$ cat config.mk
export PLATFORM = asap7
export DESIGN_NAME = pd_event_logger_flat
export DESIGN_NICKNAME = d
export VERILOG_FILES = /design/src/rtl/pd_pkg.sv /design/src/rtl/pd_event_logger_if.sv /design/src/rtl/pd_evt_fifo.sv /design/src/rtl/pd_event_logger.sv /design/src/flat_wrapper.sv
export SDC_FILE = /design/constraint.sdc
export NUM_CORES = 1
export LEC_CHECK = 0
export BUFFER_PORTS_ARGS = -buffer_cell BUFx2_ASAP7_75t_R
export CORE_ASPECT_RATIO = 0.7
export CORE_MARGIN = 1
export CORE_UTILIZATION = 30
export CORNER = TC
export DETAILED_ROUTE_END_ITERATION = 6
export GPL_ROUTABILITY_DRIVEN = 0
export GPL_TIMING_DRIVEN = 1
export MAX_ROUTING_LAYER = M5
export PLACE_DENSITY_LB_ADDON = 0.1
export SLEW_MARGIN = 5
export SYNTH_ARGS = -nofsm -noshare
export SYNTH_HDL_FRONTEND = slang
export SYNTH_HIERARCHICAL = 1
export SYNTH_MINIMUM_KEEP_SIZE = 0
export SYNTH_SLANG_ARGS = --single-unit
$ cat constraint.sdc
# times in ps, capacitances in fF
create_clock -name clk -period 965 [get_ports clk]
set_input_delay 144.75 -clock clk [delete_from_list [all_inputs] [get_ports clk]]
set_output_delay 144.75 -clock clk [all_outputs]
set_load 3 [all_outputs]
$ cat src/rtl/pd_pkg.sv
// rtl/pd_pkg.sv - shared constants and event type for the pattern-detector event logger
//
// Purpose: event-id encodings, default widths/depth and the event record
// layout used by the logger top, its FIFO and its stream interface.
// Ports: none (package).
package pd_pkg;

  localparam int PD_TS_W  = 16;
  localparam int PD_CNT_W = 16;
  localparam int PD_DEPTH = 8;

  localparam logic PD_EVT_P1 = 1'b0;
  localparam logic PD_EVT_P2 = 1'b1;

  // Event record: id in the MSB, timestamp below it.
  localparam int PD_EVT_W = 1 + PD_TS_W;

  typedef struct packed {
    logic                id;
    logic [PD_TS_W-1:0]  ts;
  } pd_evt_t;

  function automatic int pd_evt_width(input int ts_w);
    return 1 + ts_w;
  endfunction

endpackage

$ cat src/rtl/pd_event_logger_if.sv
// rtl/pd_event_logger_if.sv - valid/ready event stream between the logger and its consumer
//
// Purpose: bundles the head-of-queue event handshake.
// Signals: evt_valid (queue non-empty), evt_ready (consumer accepts head),
//          evt_id (0 = pattern1, 1 = pattern2), evt_ts (digit index of the match).
// Modports: master = logger side, slave = consumer side.
interface pd_event_logger_if
  import pd_pkg::*;
#(
  parameter int TS_W = PD_TS_W
);
  logic            evt_valid;
  logic            evt_ready;
  logic            evt_id;
  logic [TS_W-1:0] evt_ts;

  modport master (output evt_valid, output evt_id, output evt_ts, input evt_ready);
  modport slave  (input evt_valid, input evt_id, input evt_ts, output evt_ready);
endinterface

$ cat src/rtl/pd_evt_fifo.sv
// rtl/pd_evt_fifo.sv - synchronous FIFO holding logged pattern events
//
// Purpose: DEPTH x W storage with pointer-MSB full/empty detection; a push
// into a full FIFO is accepted when a pop happens in the same cycle.
// Ports: clk, reset_n (async active-low), flush (sync empty, wins over push/pop),
//        push/push_data, pop, head (entry at read pointer), full, empty, level.
module pd_evt_fifo
  import pd_pkg::*;
#(
  parameter  int DEPTH = PD_DEPTH,
  parameter  int W     = PD_EVT_W,
  localparam int AW    = $clog2(DEPTH)
) (
  input  logic          clk,
  input  logic          reset_n,
  input  logic          flush,
  input  logic          push,
  input  logic [W-1:0]  push_data,
  input  logic          pop,
  output logic [W-1:0]  head,
  output logic          full,
  output logic          empty,
  output logic [AW:0]   level
);

  logic [W-1:0] mem [DEPTH];
  logic [AW:0]  wr_ptr;
  logic [AW:0]  rd_ptr;
  logic         do_push;
  logic         do_pop;

  assign empty = (wr_ptr == rd_ptr);
  // Same slot, opposite lap: writer is a full DEPTH ahead of the reader.
  assign full  = (wr_ptr[AW] != rd_ptr[AW]) && (wr_ptr[AW-1:0] == rd_ptr[AW-1:0]);
  assign level = wr_ptr - rd_ptr;
  assign head  = mem[rd_ptr[AW-1:0]];

  assign do_pop  = pop & ~empty & ~flush;
  assign do_push = push & (~full | do_pop) & ~flush;

  always_ff @(posedge clk or negedge reset_n) begin
    if (!reset_n) begin
      wr_ptr <= '0;
      rd_ptr <= '0;
    end else if (flush) begin
      wr_ptr <= '0;
      rd_ptr <= '0;
    end else begin
      if (do_push) wr_ptr <= wr_ptr + (AW+1)'(1);
      if (do_pop)  rd_ptr <= rd_ptr + (AW+1)'(1);
    end
  end

  // Storage needs no reset: a slot is only read after it has been written.
  always_ff @(posedge clk) begin
    if (do_push) mem[wr_ptr[AW-1:0]] <= push_data;
  end

endmodule

$ cat src/rtl/pd_event_logger.sv
// rtl/pd_event_logger.sv - turns pattern-detector level flags into timestamped, queued events
//
// Purpose: rising-edge detect on pattern1/pattern2, digit counter ts, event
// FIFO with overflow flag, optional saturating per-pattern match counters.
// Optional feature macro: PD_LOG_COUNTERS_EN (defined = counters built,
// undefined = cnt_p1/cnt_p2 tied to 0).
// Ports: clk, reset_n (async active-low), enable (digit strobe), pattern1,
//        pattern2 (detector flags), clear (sync flush), evt (event stream,
//        master side), cnt_p1, cnt_p2, overflow (sticky drop), level (occupancy).
module pd_event_logger
  import pd_pkg::*;
#(
  parameter int DEPTH = PD_DEPTH,
  parameter int TS_W  = PD_TS_W,
  parameter int CNT_W = PD_CNT_W
) (
  input  logic                      clk,
  input  logic                      reset_n,
  input  logic                      enable,
  input  logic                      pattern1,
  input  logic                      pattern2,
  input  logic                      clear,
  pd_event_logger_if.master         evt,
  output logic [CNT_W-1:0]          cnt_p1,
  output logic [CNT_W-1:0]          cnt_p2,
  output logic                      overflow,
  output logic [$clog2(DEPTH):0]    level
);

  localparam int EVT_W = 1 + TS_W;

  logic [TS_W-1:0]  ts;
  logic             prev1;
  logic             prev2;
  logic             rise1;
  logic             rise2;
  logic             push_req;
  logic             pop_req;
  logic             drop;
  logic [EVT_W-1:0] push_data;
  logic [EVT_W-1:0] head;
  logic             full;
  logic             empty;

  assign rise1 = pattern1 & ~prev1;
  assign rise2 = pattern2 & ~prev2;

  // A simultaneous rise of both flags logs pattern2 only.
  assign push_req  = (rise1 | rise2) & ~clear;
  assign push_data = {(rise2 ? PD_EVT_P2 : PD_EVT_P1), ts};
  assign pop_req   = ~empty & evt.evt_ready & ~clear;
  assign drop      = push_req & full & ~pop_req;

  pd_evt_fifo #(
    .DEPTH (DEPTH),
    .W     (EVT_W)
  ) u_fifo (
    .clk       (clk),
    .reset_n   (reset_n),
    .flush     (clear),
    .push      (push_req),
    .push_data (push_data),
    .pop       (pop_req),
    .head      (head),
    .full      (full),
    .empty     (empty),
    .level     (level)
  );

  // Head fields are masked while empty so idle outputs read as zero.
  assign evt.evt_valid = ~empty;
  assign evt.evt_id    = empty ? 1'b0 : head[TS_W];
  assign evt.evt_ts    = empty ? '0 : head[TS_W-1:0];

  // prev1/prev2 follow the flags even during clear so held levels do not re-fire.
  always_ff @(posedge clk or negedge reset_n) begin
    if (!reset_n) begin
      ts       <= '0;
      prev1    <= 1'b0;
      prev2    <= 1'b0;
      overflow <= 1'b0;
    end else begin
      prev1 <= pattern1;
      prev2 <= pattern2;
      if (clear) begin
        ts       <= '0;
        overflow <= 1'b0;
      end else begin
        if (enable) ts       <= ts + TS_W'(1);
        if (drop)   overflow <= 1'b1;
      end
    end
  end

`ifdef PD_LOG_COUNTERS_EN
  // Counters see every rising edge, including ones the FIFO had to drop.
  always_ff @(posedge clk or negedge reset_n) begin
    if (!reset_n) begin
      cnt_p1 <= '0;
      cnt_p2 <= '0;
    end else if (clear) begin
      cnt_p1 <= '0;
      cnt_p2 <= '0;
    end else begin
      if (rise1 && (cnt_p1 != {CNT_W{1'b1}})) cnt_p1 <= cnt_p1 + CNT_W'(1);
      if (rise2 && (cnt_p2 != {CNT_W{1'b1}})) cnt_p2 <= cnt_p2 + CNT_W'(1);
    end
  end
`else
  assign cnt_p1 = '0;
  assign cnt_p2 = '0;
`endif

endmodule

$ cat src/flat_wrapper.sv
// flat-port wrapper written by rule: the top's interface ports become plain ports
module pd_event_logger_flat import pd_pkg::*;
#(
  parameter int DEPTH = PD_DEPTH,
  parameter int TS_W  = PD_TS_W,
  parameter int CNT_W = PD_CNT_W
)
  (clk, reset_n, enable, pattern1, pattern2, clear, cnt_p1, cnt_p2, overflow, level, evt_evt_valid, evt_evt_id, evt_evt_ts, evt_evt_ready);
  pd_event_logger_if #(.TS_W(TS_W)) evt_i ();
  input  logic clk;
  input  logic reset_n;
  input  logic enable;
  input  logic pattern1;
  input  logic pattern2;
  input  logic clear;
  output logic [CNT_W-1:0] cnt_p1;
  output logic [CNT_W-1:0] cnt_p2;
  output logic overflow;
  output logic [$clog2(DEPTH):0] level;
  output wire logic [$bits(evt_i.evt_valid)-1:0] evt_evt_valid;
  output wire logic [$bits(evt_i.evt_id)-1:0] evt_evt_id;
  output wire logic [$bits(evt_i.evt_ts)-1:0] evt_evt_ts;
  input wire logic [$bits(evt_i.evt_ready)-1:0] evt_evt_ready;
  assign evt_evt_valid = evt_i.evt_valid;
  assign evt_evt_id = evt_i.evt_id;
  assign evt_evt_ts = evt_i.evt_ts;
  assign evt_i.evt_ready = evt_evt_ready;
  pd_event_logger #(.DEPTH(DEPTH), .TS_W(TS_W), .CNT_W(CNT_W)) u_core (.clk(clk), .reset_n(reset_n), .enable(enable), .pattern1(pattern1), .pattern2(pattern2), .clear(clear), .evt(evt_i), .cnt_p1(cnt_p1), .cnt_p2(cnt_p2), .overflow(overflow), .level(level));
endmodule
# == Word-level counts from Yosys, hierarchy flattened ==
# Memory sizes are Yosys's and may differ from the RTL's.
# Index checks and enable logic that the tools add are counted.
# op_classes
add_sub_neg,4
n_mul,0
div_mod_pow,0
n_lt_le_gt_ge,0
n_eq_ne,3
shifts,0
mux,13
n_bitwise,19
reduce_logical,5
# op_table
op,count
$mux W16,3
$add A16 B1 Y16 const B,1
$mux W4,4
$and A1 B1 Y1,11
$add A4 B1 Y4 const B,2
$reduce_bool A2 Y1,4
$mux W1,6
$not A1 Y1,6
$eq A4 B4 Y1,1
$sub A4 B4 Y4,1
$eq A3 B3 Y1,1
$or A1 B1 Y1,2
$logic_and A1 B1 Y1,1
$ne A1 B1 Y1,1
# totals
reg_bits,27
latch_bits,0
mem_bits_rw,136
rom_bits,0
input_bits,7
out_inout_bits,55
wordCells,51
memories,1
# mem_list
memory,depth,width,read_ports,rd_ports_with_merged_regs,wr,line_no,source
u_core.u_fifo.mem,8,17,1,0,1,pd_evt_fifo.sv:26,logic [W-1:0] mem [DEPTH];

# == Longest topological paths before layout ==
# logic_depth
ltp_word,11
depth_mapped,12
depth_no_buf,10

# == By module ==
# Netlist, hierarchy kept.
# by_module_without_submodules
mod,n_inst,cells_per_inst,area_per_inst_um2,seq_area_each_um2
pd_evt_fifo,1,837,104.830,42.690
pd_event_logger,1,152,18.240,7.203

# == Least setup slack after synthesis ==
# No wires, ideal clock.
# synth_timing
kind,register to output
startpoint,register u_core.u_fifo.wr_ptr[1]
endpoint,output evt_evt_ts[10]
t_arrival_ps,288.8
required_time_ps,820.2
setup_slack_ps,531.4
path_stages_with_launch,8
n_path_buf,2
cell_sequence,DFFASRHQNx1 > BUFx4f > XOR2x2 > OR4x1 > INVx2 > INVx1 > BUFx2 > AND2x2
# synth_via
elab_chain_len,2
# synth_rtl
element,line_no,source
"start, declared",pd_evt_fifo.sv:27,logic [AW:0] wr_ptr;
"start signal, assigned",pd_evt_fifo.sv:49,if (do_push) wr_ptr <= wr_ptr + (AW+1)'(1);
$eq A4 B4 Y1,pd_evt_fifo.sv:32,assign empty = (wr_ptr == rd_ptr);
net u_core.empty,pd_event_logger.sv:43,logic empty;
$mux W16,pd_event_logger.sv:73,assign evt.evt_ts = empty ? '0 : head[TS_W-1:0];
"end, declared",flat_wrapper.sv:22,output wire logic [$bits(evt_i.evt_ts)-1:0] evt_evt_ts;
# The timed path passes the listed nets, and every way through them passes these cells.

# == Worst setup path after layout ==
# layout_timing
startpoint,register u_core.u_fifo.rd_ptr[1]
endpoint,output level[3]
# layout_via
elab_chain_len,1
# layout_rtl
element,line_no,source
"start, declared",pd_evt_fifo.sv:28,logic [AW:0] rd_ptr;
"start signal, assigned",pd_evt_fifo.sv:50,if (do_pop) rd_ptr <= rd_ptr + (AW+1)'(1);
$sub A4 B4 Y4,pd_evt_fifo.sv:35,assign level = wr_ptr - rd_ptr;
"end, declared",flat_wrapper.sv:19,output logic [$clog2(DEPTH):0] level;
# No other way between the ends.

==> results_dict.tcl <==
set metrics [dict create \
    outcome "finished, final reports clean" \
    path_cells "BUFx3 -> INVx1 -> FAx1 -> FAx1 -> XNOR2x2 -> BUFx2" \
    slowest_delay_ps 107 \
    dp_hpwl_um 1962 \
    cts-hold-fix-buffers 0 \
    clockRootBuffer "BUFx8" \
    critical_path_class "flop to primary output" \
    num-fill-cells 1971 \
    fp-row-count 62 \
    grt_max_degree 110 \
    ys_seq_area_frac 0.4054 \
    cp.arrival_ps 501 \
    yosysTopAreaCellShare 0.3222 \
    leakagePower_nw 121.7 \
    start_util 0.3046 \
    hold_viol 0 \
    syn_area_per_cell_um2 0.1244 \
    crit_path_end_kind "primary output" \
    die-area_um2 496.5 \
    synth.area.top_cells "DFFHQNx1, AO32x1, DFFASRHQNx1, INVx1, BUFx2" \
    syn_inst 989 \
    place_area_um2 123.4 \
    grt_pass1_vias 7737 \
    wl_m4_um 239 \
    fin_nets 1001 \
    grt_pass1_wl_um 4904 \
    dp.cells 1097 \
    overflow 0 \
    layout.cells.non_filler 1128 \
    start_kind "flop" \
    multiInputGateArea_um2 56.75 \
    core_um2 404.1 \
    reg2regPathDepth 10 \
    wl_per_cell_um 3.013 \
    required_ps 820 \
    cts_resized 0 \
    insertion_delay_ps 81 \
    ir_worst_vdd_v 0.001013 \
    cts_tree "done" \
    ff_latch_area_um2 49.89 \
    period_needed_ps 646.0 \
    io_buffers 29 \
    synth.cell_area_um2 123.1 \
    vias 8959 \
    final_util 0.3231 \
    cts_buffer_depth 2 \
    ys_ff_latch 163 \
    yosysWarnings 34 \
    cts_buffers 17 \
    cts_setup_buffers 0 \
    crit_top_cell "FAx1" \
    synth_top_cell_by_area "DFFHQNx1" \
    dr.pass1.iters 4 \
    wl_m2_um 1669 \
    boundaryPins 62 \
    h-tree-depth 4 \
    yosysUniqueCellTypes 38 \
    route.m3.wl_um 1441 \
    r2r_slack_ps 387 \
    hp-class "flop to flop" \
    grt_usage 0.1078 \
    drv_slew 0 \
    insertedDiodeCount 0 \
    fin_area_um2 130.5 \
    worst_hold_path.num_cells 2 \
    dr.first_iter.drc_count 221 \
    maxUsedRoutingLayer "M5" \
    die_y_um 18.95 \
    relSlewSlack 0.1297 \
    drc 0 \
    cpMaxStageDelayCell "INVx1" \
    ant_nets 0 \
    drive_gt1_frac 0.2141 \
    period_share 0.6694 \
    wirelength_um 3399 \
    die_width_um 26.21 \
    max_freq_ghz 1.548 \
    clock-sinks 163 \
    fin_tns_setup_ps 0 \
    area_growth_syn_to_layout_pct 6.066 \
    powerDensity_mw_per_mm2 3529 \
    power_mw 0.4607 \
    cap_violations 0 \
    critical_path.max_fanout 38 \
    setup_violations 0 \
    finClkSkew_ps 7.368 \
    via_per_inst 7.942 \
    clkSlewWorstSetupHoldPaths_ps 13 \
    rsz0062_at_grt "no" \
    max_slew.worst_pin.slew_ps 278.5 \
]
==> cells by family (layout without fill, tap and decap cells) <==
logic type | after synthesis | after routing | synth area share
xor gates and xnor gates | 11 | 11 | 0.01457
buffers and inverters | 281 | 240 | 0.1324
other | 3 | 59 | 0.001066
AOI/OAI and AO/OA | 265 | 265 | 0.2461
adders and majority gates | 2 | 2 | 0.003317
and+or+nand+nor | 264 | 264 | 0.1971
DFF | 163 | 163 | 0.4054
==> layout make-up <==
class,count,share of cell area
Tie cell,59,0.01977
Multi-Input combinational cell,542,0.4347
Clock buffer,26,0.05149
Inverter,171,0.05763
Tap cell,124,0.02770
Clock inverter,5,0.003351
Sequential cell,163,0.3822
Timing Repair Buffer,38,0.02312
==> synth_stat cells (all sizes together) <==
library cell / number
AO32: 101
OR5: 2
OA211: 55
XNOR2: 8
AO22: 34
DFFHQN: 136
AO21: 45
OR3: 31
AO31: 1
NOR3: 1
OR4: 17
AND3: 70
AND5: 3
FA: 2
TIELO: 1
OA21: 19
DFFASRHQN: 27
OAI21: 7
NAND2: 57
XOR2: 3
AND4: 3
INV: 171
AOI211: 1
AND2: 25
TIEHI: 2
AOI21: 2
BUF: 110
OR2: 2
NOR2: 53
==> report_power, final <==
group / internal, mW / total, mW / switching (mW)
registers: 0.193 / 0.196 / 0.00253
logic: 0.0103 / 0.0290 / 0.0187
clock network: 0.147 / 0.236 / 0.0889
total: 0.350 / 0.461 / 0.110
==> flip-flops by register name, indices dropped and copies added (netlist names) <==
name                  flops
u_core/prev1              1
u_core/prev2              1
u_core/u_fifo/rd_ptr      4
u_core/u_fifo/wr_ptr      4
u_core/ts                16
u_core/overflow           1
u_core/u_fifo/mem       136
==> layout by cell type, fill, tap and decap left out, drive strengths merged <==
master / n
OAI21: 7
AO31: 1
XOR2: 3
AO32: 101
AND4: 3
DFFHQN: 136
AOI211: 1
NAND2: 57
OR2: 2
XNOR2: 8
AND5: 3
TIEHI: 27
NOR3: 1
BUF: 64
OA21: 19
OR4: 17
NOR2: 53
OR3: 31
DFFASRHQN: 27
TIELO: 32
FA: 2
AND3: 70
AOI21: 2
AO21: 45
OR5: 2
AND2: 25
OA211: 55
AO22: 34
INV: 176
==> critical path: cells and delay by family, from the launching register on <==
kind	cells	cell delay, ps
adder cells (fa/ha/maj)	2	110
flip-flops	1	60
XOR/XNOR	1	44
buffers and inverters	3	181
==> worst paths after layout <==
path / startpoint / endpoint
setup / recovery: u_core/u_fifo/rd_ptr[1] / level[3]
hold / removal: u_core/u_fifo/mem[4][1] / u_core/u_fifo/mem[4][1]
setup reg to reg: u_core/u_fifo/rd_ptr[1] / u_core/u_fifo/mem[7][3]
hold reg to reg: u_core/u_fifo/mem[4][1] / u_core/u_fifo/mem[4][1]
max in group asynchronous: reset_n / u_core/ts[15]
min in group asynchronous: reset_n / u_core/ts[9]
==> stage by stage <==
step / setup WS, ps / hold slack, ps
floorplan: 531.4 / 61.95
CTS: 327.9 / 63.17
global route: 302.1 / 63.28
detailed placement: 413.6 / 63.09
finish: 319.0 / 62.91
global placement: 411.4 / 62.70
==> metal layers <==
layer / track usage / vias up
M1: - / 3349
M2: 0.2262 / 5073
M3: 0.1434 / 465
M4: 0.02393 / 72
M5: 0.01427 / 0
M6: - / 0
M7: - / -
(Power assumes the default switching activity.)
